### config.mk
export PLATFORM = ihp-sg13g2
export DESIGN_NAME = bram_matmul_ctrl
export DESIGN_NICKNAME = d
export VERILOG_FILES = /design/src/rtl/bram_matmul_ctrl.sv
export SDC_FILE = /design/constraint.sdc
export NUM_CORES = 1
export LEC_CHECK = 0
export BUFFER_PORTS_ARGS = -buffer_cell sg13g2_buf_4
export CORE_AREA = 20 20 318 321
export CTS_CLUSTER_DIAMETER = 40
export DETAILED_ROUTE_END_ITERATION = 6
export DIE_AREA = 0 0 338 341
export GPL_ROUTABILITY_DRIVEN = 0
export GPL_TIMING_DRIVEN = 0
export PLACE_DENSITY = 0.77
export SYNTH_ARGS = -nofsm -noshare
export SYNTH_HDL_FRONTEND = slang
export SYNTH_SLANG_ARGS = --single-unit
### constraint.sdc
create_clock -name BRAM_CLK -period 8 [get_ports BRAM_CLK]
set_input_delay 1.2 -clock BRAM_CLK [delete_from_list [all_inputs] [get_ports BRAM_CLK]]
set_output_delay 1.2 -clock BRAM_CLK [all_outputs]
set_load 0.005 [all_outputs]
### src/rtl/bram_matmul_ctrl.sv
// bram_matmul_ctrl: BRAM master that reads a 4x4 int8 matrix A and a 4x4 int8
// matrix B from a 32-bit word BRAM, computes C = A x B as 32-bit signed words
// and writes the 16 results back to the same BRAM, then raises done.
module bram_matmul_ctrl #(
    parameter int BRAM_ADDR_WIDTH = 15,
    parameter int A_BASE          = 0,
    parameter int B_BASE          = 4,
    parameter int C_BASE          = 8,
    parameter int READ_HOLD       = 2
) (
    input  logic                       BRAM_CLK,
    input  logic                       BRAM_RST,
    input  logic                       start,
    output logic [BRAM_ADDR_WIDTH-1:0] BRAM_ADDR,
    output logic [31:0]                BRAM_WRDATA,
    input  logic [31:0]                BRAM_RDDATA,
    output logic                       BRAM_EN,
    output logic [3:0]                 BRAM_WE,
    output logic                       busy,
    output logic                       done
);

    // Word index width; the two low byte-address bits are always zero.
    localparam int WIDX_W = BRAM_ADDR_WIDTH - 2;
    // Phase counter covers READ_HOLD enable cycles plus the capture cycle.
    localparam int PH_W = $clog2(READ_HOLD + 2);
    localparam logic [PH_W-1:0] PH_LAST = PH_W'(READ_HOLD);

    typedef enum logic [1:0] {
        S_IDLE  = 2'd0,
        S_LOAD  = 2'd1,
        S_WRITE = 2'd2,
        S_DONE  = 2'd3
    } state_t;

    state_t            state_reg;
    logic [2:0]        word_reg;    // row register currently being read
    logic [PH_W-1:0]   phase_reg;   // position inside one read slot
    logic              prime_reg;   // first LOAD cycle: nothing to capture yet
    logic [3:0]        elem_reg;    // C element being written
    logic [31:0]       row_reg [0:7]; // rows 0..3 = A, rows 4..7 = B

    logic [2:0]        word_next;
    logic [1:0]        ci;
    logic [1:0]        cj;
    logic [31:0]       a_word;
    logic [15:0]       prod [0:3];
    logic [17:0]       sum_ext;
    logic [31:0]       c_elem;

    // Byte address of a word index; the index silently wraps to WIDX_W bits.
    function automatic logic [BRAM_ADDR_WIDTH-1:0] byte_addr(input logic [31:0] word);
        return {word[WIDX_W-1:0], 2'b00};
    endfunction

    // Word index of the w-th fetched row: A rows first, then B rows.
    function automatic logic [31:0] read_word(input logic [2:0] w);
        if (!w[2]) begin
            return 32'(A_BASE) + {30'd0, w[1:0]};
        end
        return 32'(B_BASE) + {30'd0, w[1:0]};
    endfunction

    // Next row to fetch: the priming cycle starts at row 0 without advancing.
    always_comb begin
        word_next = word_reg;
        if (!prime_reg) begin
            word_next = word_reg + 3'd1;
        end
    end

    // Element coordinates of the current write and the matching A row word.
    assign ci     = elem_reg[3:2];
    assign cj     = elem_reg[1:0];
    assign a_word = row_reg[{1'b0, ci}];

    // One signed 8x8 product per k term of the dot product A[i][k]*B[k][j].
    genvar gi;
    generate
        for (gi = 0; gi < 4; gi++) begin : g_mac
            logic [31:0]       b_word;
            logic signed [7:0] a_byte;
            logic signed [7:0] b_byte;
            assign b_word  = row_reg[3'(4 + gi)];
            assign a_byte  = a_word[8*gi +: 8];
            assign b_byte  = b_word[{cj, 3'b000} +: 8];
            assign prod[gi] = 16'(a_byte * b_byte);
        end
    endgenerate

    // Sign-extended sum of the four products; 18 bits cannot overflow.
    assign sum_ext = {{2{prod[0][15]}}, prod[0]} + {{2{prod[1][15]}}, prod[1]}
                   + {{2{prod[2][15]}}, prod[2]} + {{2{prod[3][15]}}, prod[3]};
    assign c_elem  = {{14{sum_ext[17]}}, sum_ext};

    // Write data is driven only while writing, so the last captured B row
    // feeds the very first write cycle without an extra pipeline stage.
    assign BRAM_WRDATA = (state_reg == S_WRITE) ? c_elem : 32'd0;

    // Controller FSM with registered BRAM controls and status outputs.
    always_ff @(posedge BRAM_CLK) begin
        if (BRAM_RST) begin
            state_reg <= S_IDLE;
            word_reg  <= 3'd0;
            phase_reg <= '0;
            prime_reg <= 1'b0;
            elem_reg  <= 4'd0;
            BRAM_ADDR <= '0;
            BRAM_EN   <= 1'b0;
            BRAM_WE   <= 4'h0;
            busy      <= 1'b0;
            done      <= 1'b0;
            for (int r = 0; r < 8; r++) begin
                row_reg[r] <= 32'd0;
            end
        end else begin
            case (state_reg)
                S_IDLE, S_DONE: begin
                    if (start) begin
                        // Spend one priming cycle before the first read slot.
                        state_reg <= S_LOAD;
                        word_reg  <= 3'd0;
                        phase_reg <= PH_LAST;
                        prime_reg <= 1'b1;
                        BRAM_EN   <= 1'b0;
                        BRAM_WE   <= 4'h0;
                        busy      <= 1'b1;
                        done      <= 1'b0;
                    end
                end

                S_LOAD: begin
                    if (phase_reg != PH_LAST) begin
                        // Hold the address with EN high for READ_HOLD cycles.
                        phase_reg <= phase_reg + PH_W'(1);
                        BRAM_EN   <= ((phase_reg + PH_W'(1)) != PH_LAST);
                    end else begin
                        // EN-low cycle: read data has settled, capture it.
                        if (!prime_reg) begin
                            row_reg[word_reg] <= BRAM_RDDATA;
                        end
                        if (!prime_reg && (word_reg == 3'd7)) begin
                            state_reg <= S_WRITE;
                            elem_reg  <= 4'd0;
                            BRAM_ADDR <= byte_addr(32'(C_BASE));
                            BRAM_EN   <= 1'b1;
                            BRAM_WE   <= 4'hF;
                        end else begin
                            word_reg  <= word_next;
                            phase_reg <= '0;
                            prime_reg <= 1'b0;
                            BRAM_ADDR <= byte_addr(read_word(word_next));
                            BRAM_EN   <= 1'b1;
                        end
                    end
                end

                S_WRITE: begin
                    if (elem_reg == 4'd15) begin
                        state_reg <= S_DONE;
                        BRAM_EN   <= 1'b0;
                        BRAM_WE   <= 4'h0;
                        busy      <= 1'b0;
                        done      <= 1'b1;
                    end else begin
                        elem_reg  <= elem_reg + 4'd1;
                        BRAM_ADDR <= byte_addr(32'(C_BASE) + {28'd0, elem_reg} + 32'd1);
                    end
                end

                default: begin
                    state_reg <= S_IDLE;
                end
            endcase
        end
    end

endmodule

# Word-level counts from Yosys, hierarchy flattened

Memories as Yosys holds them, arrays and structs flattened. A register that Yosys moved wholly into a read port is not among the register bits.
Index checks and enable logic that the tools add are counted.

$mul: 4
$add $sub $neg: 9
Reductions and logical operators: 15
Shift operators: 4
Equality and inequality tests: 14
Mux-type cells: 58

Operator list:

| cell                                                          | number |
|---|---|
| 32-bit by 6-bit indexed part select with 8-bit output         | 4 |
| 8-bit by 8-bit multiplier with 16-bit output                  | 4 |
| 32-bit two-way mux                                            | 2 |
| 15-bit two-way mux                                            | 3 |
| 32-bit OR reduction                                           | 1 |
| 15-bit one-hot mux with 2 select lines                        | 1 |
| 4-bit two-way mux                                             | 7 |
| 13-bit two-way mux                                            | 2 |
| 3-bit two-way mux                                             | 7 |
| 1-bit two-way mux                                             | 20 |
| 17-bit by 16-bit adder with 18-bit output                     | 1 |
| 18-bit adder                                                  | 1 |
| 16-bit by 16-bit adder with 17-bit output                     | 1 |
| 2-bit two-way mux                                             | 7 |
| 2-bit inequality test, second input constant                  | 7 |
| 4-bit one-hot mux with 3 select lines                         | 1 |
| 4-bit AND reduction                                           | 3 |
| 3-bit AND reduction                                           | 3 |
| 4-bit one-hot mux with 2 select lines                         | 1 |
| 5-bit by 1-bit adder with 6-bit output, second input constant | 1 |
| 1-bit one-hot mux with 2 select lines                         | 3 |
| 2-bit one-hot mux with 3 select lines                         | 1 |
| 3-bit one-hot mux with 2 select lines                         | 1 |
| 2-bit nonzero test                                            | 3 |
| 18 further kinds                                              | 19 |

Memories kept: 1
Memory bits (writable): 256
Register bits after elaboration: 34
Output and inout bits: 54
Input bits: 35

Memory list:

| memory  | words | width | rd ports | clocked after memory_dff | write ports | RTL line | text |
|---|---|---|---|---|---|---|---|
| row_reg | 8     | 32    | 5        | 1                        | 8           | 41       | `logic [31:0] row_reg [0:7];` |

# Logic depth before layout (Yosys ltp)

Gate-level depths: netlist of the first run.

Depth after elaboration: 11
Depth in mapped cells: 43

# Least setup slack after synthesis of the first run

OpenSTA, ideal clock, no wires.

Kind: flip-flop to output port
Start: register with a tool-made name
End: output BRAM_WRDATA[18]
Stages on the path, launching flop included: 42
Data required time: 6.800 ns
Path slack: 1.893 ns
Buffers on the path: 13
Arrival time: 4.907 ns
Cell sequence: dfrbpq_1 buf_16 buf_16 mux4_1 buf_8 nand2_1 xnor2_1 buf_1 a21o_1 a221oi_1 xnor2_1 xnor2_1 xnor2_1 buf_8 nand3_1 buf_4 a221oi_1 buf_2 [... 6 more ...] buf_1 mux2_1 or3_1 buf_1 and2_1 buf_2 nand3_1 nand2_1 nor4_1 xnor2_1 or2_1 buf_1 and2_1 a21oi_1 a21o_1 a21oi_1 nor3_1 buf_1

RTL lines:

| item             | RTL line | text |
|---|---|---|
| end: declaration | 15       | `output logic [31:0] BRAM_WRDATA,` |

==> flow_summary.toml, run 1 <==
[critical_path]
crit_top_cell = "buf_1"
critPathKind = "reg2out"
cp-start-kind = "flip-flop"
worstPathRequired_ns = 6.80
cp.arrival_ns = 6.32
end_kind = "primary output"
cpLargestDelayFamily = "buffers and inverters"
cp_max_fo = 8
path_buf_inv = 29
slowest_delay_ns = 0.28
cp_slowest_cell = "mux4_1"

[timing]
max_freq_ghz = 0.133
final-setup-viol-count = 0
fanout_violations = 0
tightest_slew_ns = 0.379
worst_clock_skew_ns = 0.00391
hold_viol = 0
fin_crit_ns = 7.52
fin_setup_tns_ns = 0
post-route-period-util_pct = 94.0
maxSlewHeadroom_pct = 84.9
drv_slew = 0

[finish]
finalNonFillerCells = 4899
largest_register_ffs = 256
area_growth_pct = 13.2
fill_cells = 4525
nets = 4921
stdcell_area_sq_um = 60600
multi_input_area_sq_um = 35000
n_antenna_cell = 0
drive_above_1_share_pct = 5.41
seq_area_sq_um = 13700
final_util_pct = 69.0

[logic_synthesis]
ys.flop_type = "dfrbpq_1"
yosysWarnings = 1
synth_top_area_cell = "dfrbpq_1"
syn_inst = 4264
yosys_register_bits = 279
synth_area_leaders = "dfrbpq_1 26%, xnor2_1 12%, nand2_1 10%"
synth_top_area_share_pct = 25.5
avgSynthCellArea_sq_um = 12.6
synth_seq_area_share_pct = 25.5
synthesis.area_sq_um = 53500
synth_cell_types = 41

[clock_network]
cts.sinks = 279
cts_buffers = 47
cts_tree = "built"
cts_max_level = 3
clk_pin_slew_ns = 0.02
ctsHoldBuffers = 0
clock_path_buffers = 3
clockRootBuffer = "buf_16"
clk_latency_ns = 0.26

[detailed_routing]
drc = 0
viasPerCell = 6.19
wirelength_microns = 129000
ant_nets = 0
vias = 30300
drt_pass1_iterations = 5
wl_per_cell_microns = 26.4
drtIter0Drc = 2003

[power_and_ir_drop]
p_per_area_nw_per_um2 = 56.6
p_leak_nw = 2000
ir_drop_mv = 2.28
finalPower_mw = 3.43

[die]
core_area_sq_um = 87700
rows = 78
initial_core_util_pct = 61.0
ios = 89
tap-cell-count = 0
die-area_sq_um = 115000
die_h_microns = 341
die_x_microns = 338

[placed_design]
dpl.hpwl_microns = 107000
portBuffers = 44
dpl_cell_area_sq_um = 57700
post-place-cells = 4795

[outcome]
status = "finished, final reports clean"

[global_route]
grt.overflow.total = 0
grt_max_degree = 9
grt_use_total_pct = 14.2
antenna_found_initial = 0
grt_pass1_wl_microns = 195000
grt_pass1_vias = 28200

[job]
maxCapViolCount = 0

[hold_path]
hold_class = "reg2reg"
[cells in the mapped netlist, drive strengths merged, types with 42 or more instances]
| library cell | count |
|---|---|
| a21o | 69 |
| dfrbpq | 279 |
| nor2b | 60 |
| o21ai | 514 |
| or2 | 47 |
| nand2 | 759 |
| a21oi | 259 |
| nand3 | 59 |
| a221oi | 42 |
| nor2 | 310 |
| nor3 | 62 |
| and2 | 70 |
| mux4 | 65 |
| buf | 485 |
| xor2 | 142 |
| nand2b | 298 |
| inv | 124 |
| xnor2 | 452 |
[cells by family after synthesis]
family                 count (synthesis)  share of synthesized area, %
other                                  2                        0.0271
AO/OA/AOI/OAI                        920                          16.7
AND/OR/NAND/NOR                     1773                          27.2
buffers and inverters                609                          9.13
flip-flops                           279                          25.5
multiplexers                          87                          5.37
XOR/XNOR                             594                          16.1
[placed cells by master (no fill, tap or decap), types with 6 or more instances in the layout]
master,netlist,routed
buf_2,49,73
tielo,1,10
nor2_1,309,306
a21oi_2,8,11
nand3_1,59,59
buf_1,389,597
nand4_1,28,28
mux2_1,22,22
buf_8,18,23
buf_4,26,78
or2_1,47,47
tiehi,1,279
nand2_1,754,753
nand2b_1,298,298
a21o_1,69,69
inv_2,2,8
nor4_1,7,6
mux4_1,65,65
o21ai_1,514,514
a21oi_1,251,248
nand2_2,5,6
buf_16,3,52
a221oi_1,42,42
inv_1,121,125
nor2b_1,59,59
nor3_1,62,58
a22oi_1,36,36
and4_1,8,8
xor2_1,142,142
xnor2_1,452,452
and2_1,69,69
nand3b_1,16,16
or3_1,20,20
dfrbpq_1,279,279
and3_1,25,25
[path summary, 6_finish.rpt]
check | cells past startpoint | slack, ns | to | startpoint
worst max-delay path | 53 | 0.48 | BRAM_WRDATA[29] | flip-flop
worst min-delay path | 2 | 0.30 | row_reg[2][20] | row_reg[2][20]
worst max register to register | 16 | 5.50 | flip-flop | elem_reg[1]
worst min register to register | 2 | 0.30 | row_reg[2][20] | row_reg[2][20]
[per-layer routing]
layer   share of wire [%]  global-route usage, %  vias up  routed length [microns]
Metal5              0.025                      0        -                       33
Metal4                9.4                   1.64        6                    12200
Metal3                 41                   20.8     1390                    52500
Metal2                 50                   36.0    13800                    64800
Metal1                  -                      -    15200                        -
[layout make-up]
cell class / count / share of cell area, %
clock inverters: 10 / 0.108
clock buffers: 52 / 3.79
multi-input cells: 3374 / 57.8
plain buffers: 484 / 6.94
repair buffers: 287 / 4.17
flip-flops and latches: 279 / 22.6
inverters: 124 / 1.13
tie cells: 289 / 3.46
[power by group]
group | internal (mW) | switching [mW]
registers | 1.90 | 0.00284
logic | 0.0501 | 0.0956
clock network | 0.923 | 0.455
[worst register-to-register path, stage by stage, from the launching register on]
cell      delay, ns
dfrbpq_1       0.17
buf_4          0.10
buf_8          0.08
buf_2          0.11
buf_1          0.27
buf_2          0.20
buf_1          0.27
nand4_1        0.17
buf_1          0.18
a22oi_1        0.11
buf_1          0.11
buf_1          0.16
inv_1          0.08
o21ai_1        0.07
buf_1          0.14
a21oi_1        0.10
nor2_1         0.08
[what timing repair did]
action / CTS / global route
endpoints found under the hold margin: 0 / 0
setup buffers: 0 / 43
pin swaps: 0 / 30
setup endpoints to repair: 19 / 17
gates resized for setup: 9 / 37
[per-stage QoR]
stage | worst slack [ns] | hold slack (ns)
2_1_floorplan | 1.89 | 0.277
3_3_place_gp | 0.828 | 0.287
3_5_place_dp | -0.360 | 0.291
4_1_cts | 0.0207 | 0.299
5_1_grt | -0.0573 | 0.306
6_report | 0.483 | 0.296
No activity file was read; power rests on OpenSTA's default activity.
==> inputs of run 2 (changes only) <==
==> constraint.sdc (replaced) <==
create_clock -name BRAM_CLK -period 8 [get_ports BRAM_CLK]
set_input_delay 1.6 -clock BRAM_CLK [delete_from_list [all_inputs] [get_ports BRAM_CLK]]
set_output_delay 1.6 -clock BRAM_CLK [all_outputs]
set_load 0.005 [all_outputs]
==> run 2 against run 1 <==
  * Total power rose by 0.17%
  * Global-route usage barely moved
  * Register-to-register slack improved by 0.16 ns
  * Combinational power is essentially flat
  * Count of clock-buffer cells in the layout did not move
  * Largest power group unchanged
==> flow_summary.toml, run 2 (same netlist as run 1, synthesis figures left out) <==
[job]
maxCapViolCount = 0

[hold_path]
hold_class = "reg2reg"

[timing]
tightest_slew_ns = 0.374
final-setup-viol-count = 0
fin_crit_ns = 7.63
max_freq_ghz = 0.131
post-route-period-util_pct = 95.4
hold_viol = 0
worst_clock_skew_ns = 0.00374
drv_slew = 0
timing.hold.ws_ns = 0.295
fin_setup_tns_ns = 0
fanout_violations = 0
maxSlewHeadroom_pct = 85.1
fin_ws_ns = 0.370

[clock_network]
cts.sinks = 279
ctsHoldBuffers = 0
clockRootBuffer = "buf_16"
cts_tree = "built"
clock_path_buffers = 3
cts_buffers = 47
clk_latency_ns = 0.26
clk_pin_slew_ns = 0.02
cts_max_level = 3

[critical_path]
cp_slowest_cell = "mux4_1"
crit_top_cell = "xnor2_1"
cp_max_fo = 8
cp.arrival_ns = 6.03
worstPathRequired_ns = 6.40
end_kind = "primary output"
critPathKind = "reg2out"
cp-start-kind = "flip-flop"
slowest_delay_ns = 0.28

[finish]
drive_above_1_share_pct = 6.28
layout_commonest_cell = "nand2_1"
stdcell_area_sq_um = 61100
n_antenna_cell = 0
area_growth_pct = 14.2
multi_input_area_sq_um = 35100
nets = 4960
largest_register_ffs = 256
seq_area_sq_um = 13700
fill_cells = 4508
final_cell_mix = "752 x nand2_1, 604 x buf_1, 514 x o21ai_1"

[global_route]
antenna_found_initial = 0
grt_use_total_pct = 14.2
grt_pass1_vias = 28300
grt_pass1_wl_microns = 195000
grt.overflow.total = 0
grt_max_degree = 9

[placed_design]
dpl_cell_area_sq_um = 57700
pre_cts_ws_ns = -0.760
portBuffers = 44
dpl.hpwl_microns = 107000

[power_and_ir_drop]
finalPower_mw = 3.44
p_per_area_nw_per_um2 = 56.2
ir_drop_mv = 3.00
p_leak_nw = 1970

[die]
core_area_sq_um = 87700
die_x_microns = 338
die-area_sq_um = 115000
tap-cell-count = 0
initial_core_util_pct = 61.0
die_h_microns = 341
rows = 78
ios = 89

[detailed_routing]
viasPerCell = 6.19
wirelength_microns = 131000
wl_per_cell_microns = 26.5
drc = 0
drt_pass1_iterations = 5
vias = 30600
ant_nets = 0
drtIter0Drc = 2150

[outcome]
status = "finished, final reports clean"
-- run 2: cell type report --
class	instances	area share [%]
sequential	279	22.4
clock buffer	52	3.75
timing repair buffer	329	4.96
multi-input combinational	3374	57.4
tie	289	3.43
inverter	124	1.12
clock inverter	10	0.107
buffer	481	6.86
-- run 2: power breakdown --
group	total (mW)	internal, mW	switching, mW
logic	0.148	0.0505	0.0965
clock network	1.38	0.923	0.460
registers	1.90	1.90	0.00290
-- run 2: what timing repair did --
| item | CTS | global route |
|---|---|---|
| pin swaps | 19 | 56 |
| resized for setup | 32 | 59 |
| setup buffers | 22 | 63 |
| endpoints found under the setup margin | 21 | 18 |
-- run 2: layer usage --
layer | vias up | wire length [microns] | global-route usage (%)
Metal4 | 26 | 12100 | 1.67
Metal5 | - | 166 | 0
Metal3 | 1441 | 52800 | 20.8
Metal2 | 13900 | 65800 | 36.0
Metal1 | 15200 | - | -
-- run 2: worst max-delay path: cells and delay by family, from the launching register on --
family,cells,cell delay [ns]
xor+xnor,8,1.40
compound gates,9,0.98
flops,1,0.18
buf+inv,18,1.97
mux,1,0.28
simple gates,8,0.93
-- run 2: final timing paths --
path	from	end	slack, ns	cells after the start
worst max-delay path	elem_reg[0]	BRAM_WRDATA[29]	0.37	44
worst min register to register	row_reg[2][20]	row_reg[2][20]	0.30	2
worst min-delay path	row_reg[2][20]	row_reg[2][20]	0.30	2
worst max register to register	elem_reg[0]	flip-flop	5.66	16
-- run 2: metrics by stage --
stage,std cells,util (%)
after CTS,4879,68.8
after global placement,4595,64.1
after floorplan,4551,-
after detailed placement,4795,65.8
after global routing,4938,69.7
final,4938,69.7
==> inputs of run 3 (changes only) <==
CTS_BUF_LIST = sg13g2_buf_8   (was default)
==> run 3 against run 2 <==
  * Worst setup slack gained 0.011 ns
  * Count of clock-buffer cells in the layout is the same
  * Via count shrank 0.70%
  * Critical path type unchanged
  * Critical endpoint unchanged
  * Highest routed layer unchanged
==> flow_summary.toml, run 3 (same netlist as run 1, synthesis figures left out) <==
[outcome]
status = "finished, final reports clean"

[detailed_routing]
drt_pass1_iterations = 5
wl_metal2_microns = 64900
viasPerCell = 6.14
wl_metal3_microns = 52300
wirelength_microns = 129000
wl_per_cell_microns = 26.1
drc = 0
drtIter0Drc = 2103
ant_nets = 0
wl_metal4_microns = 11800
vias = 30400
routed.top_layer = "Metal5"

[critical_path]
critPathKind = "reg2out"
worstPathRequired_ns = 6.40
cp-start-kind = "flip-flop"
cp_slowest_cell = "mux4_1"
slowest_delay_ns = 0.27
cp_max_fo = 8
cp.arrival_ns = 6.02
end_kind = "primary output"

[timing]
fin_ws_ns = 0.380
worst_clock_skew_ns = 0.00967
fanout_violations = 0
drv_slew = 0
max_freq_ghz = 0.131
fin_crit_ns = 7.62
tightest_slew_ns = 0.388
post-route-period-util_pct = 95.2
hold_viol = 0
final-setup-viol-count = 0
maxSlewHeadroom_pct = 84.5

[finish]
n_antenna_cell = 0
largest_register_ffs = 256
finalNonFillerCells = 4944
final_cell_mix = "752 x nand2_1, 611 x buf_1, 514 x o21ai_1"
drive_above_1_share_pct = 6.27
area_growth_pct = 12.3
nets = 4966
fill_cells = 4621
layout_commonest_cell = "nand2_1"

[job]
maxCapViolCount = 0

[global_route]
grt_use_total_pct = 14.1
grt_pass1_wl_microns = 194000
antenna_found_initial = 0
grt_max_degree = 9
grt.overflow.total = 0
grt_pass1_vias = 28300

[die]
die_x_microns = 338
die-area_sq_um = 115000
core_area_sq_um = 87700
die_h_microns = 341
tap-cell-count = 0
rows = 78
initial_core_util_pct = 61.0
ios = 89

[clock_network]
cts.sinks = 279
ctsHoldBuffers = 0
clk_pin_slew_ns = 0.03
clock_path_buffers = 3
clk_latency_ns = 0.30
clockRootBuffer = "buf_8"
cts_max_level = 3
cts_buffers = 47
cts_tree = "built"

[placed_design]
portBuffers = 44
dpl.hpwl_microns = 107000
pre_cts_ws_ns = -0.760
post-place-cells = 4795

[hold_path]
hold_class = "reg2reg"

[power_and_ir_drop]
p_leak_nw = 1990
p_per_area_nw_per_um2 = 48.4
ir_drop_mv = 2.10
==> run 3: path summary, 6_finish.rpt <==
| kind | to | slack (ns) | cells after the start | startpoint |
|---|---|---|---|---|
| hold / removal | row_reg[2][20] | 0.30 | 2 | row_reg[2][20] |
| hold reg to reg | row_reg[2][20] | 0.30 | 2 | row_reg[2][20] |
| setup reg to reg | flip-flop | 5.53 | 16 | elem_reg[0] |
| setup / recovery | BRAM_WRDATA[29] | 0.38 | 45 | elem_reg[0] |
==> run 3: layout make-up <==
cell class,instances,area [sq um],area share [%]
clock inverter,10,65.3,0.109
multi-input combinational,3374,35100,58.4
timing repair buffer,334,3090,5.13
clock buffer,52,1230,2.04
inverter,124,686,1.14
sequential,279,13700,22.7
buffer,482,4210,7.00
tie,289,2100,3.49
==> run 3: power breakdown <==
group | internal (mW) | switching (mW)
registers | 1.90 | 0.00282
logic | 0.0506 | 0.0951
clock network | 0.484 | 0.379
total | 2.43 | 0.477
==> run 3: worst max-delay path: cells and delay by family, from the launching register on <==
family,cells,cell delay [ns]
buffers and inverters,19,2.05
xor gates and xnor gates,8,1.38
AOI/OAI and AO/OA,9,0.90
DFF,1,0.18
muxes,1,0.27
and+or+nand+nor,8,0.93
==> run 3: per-layer routing <==
| layer | vias to the layer above | global-route usage [%] |
|---|---|---|
| Metal1 | 15200 | - |
| Metal2 | 13700 | 35.8 |
| Metal3 | 1358 | 20.8 |
| Metal4 | 24 | 1.51 |
| Metal5 | - | 0 |
==> run 3: per-stage QoR <==
step	utilization [%]	hold WS [ns]	total power, mW	instance area (sq um)	setup TNS [ns]
floorplan	-	0.277	2.01	55600	0
global placement	64.1	0.287	2.05	56300	0
detailed placement	65.8	0.291	2.06	57700	-11.02
CTS	67.7	0.300	2.90	59400	0
global route	68.5	0.309	2.96	60100	-0.773
finish	68.5	0.299	2.91	60100	0
==> run 3: what timing repair did <==
| action | 4_1_cts | 5_1_grt |
|---|---|---|
| resized for setup | 35 | 59 |
| setup buffers | 25 | 65 |
| setup endpoints to repair | 21 | 18 |
| pin swaps | 22 | 62 |
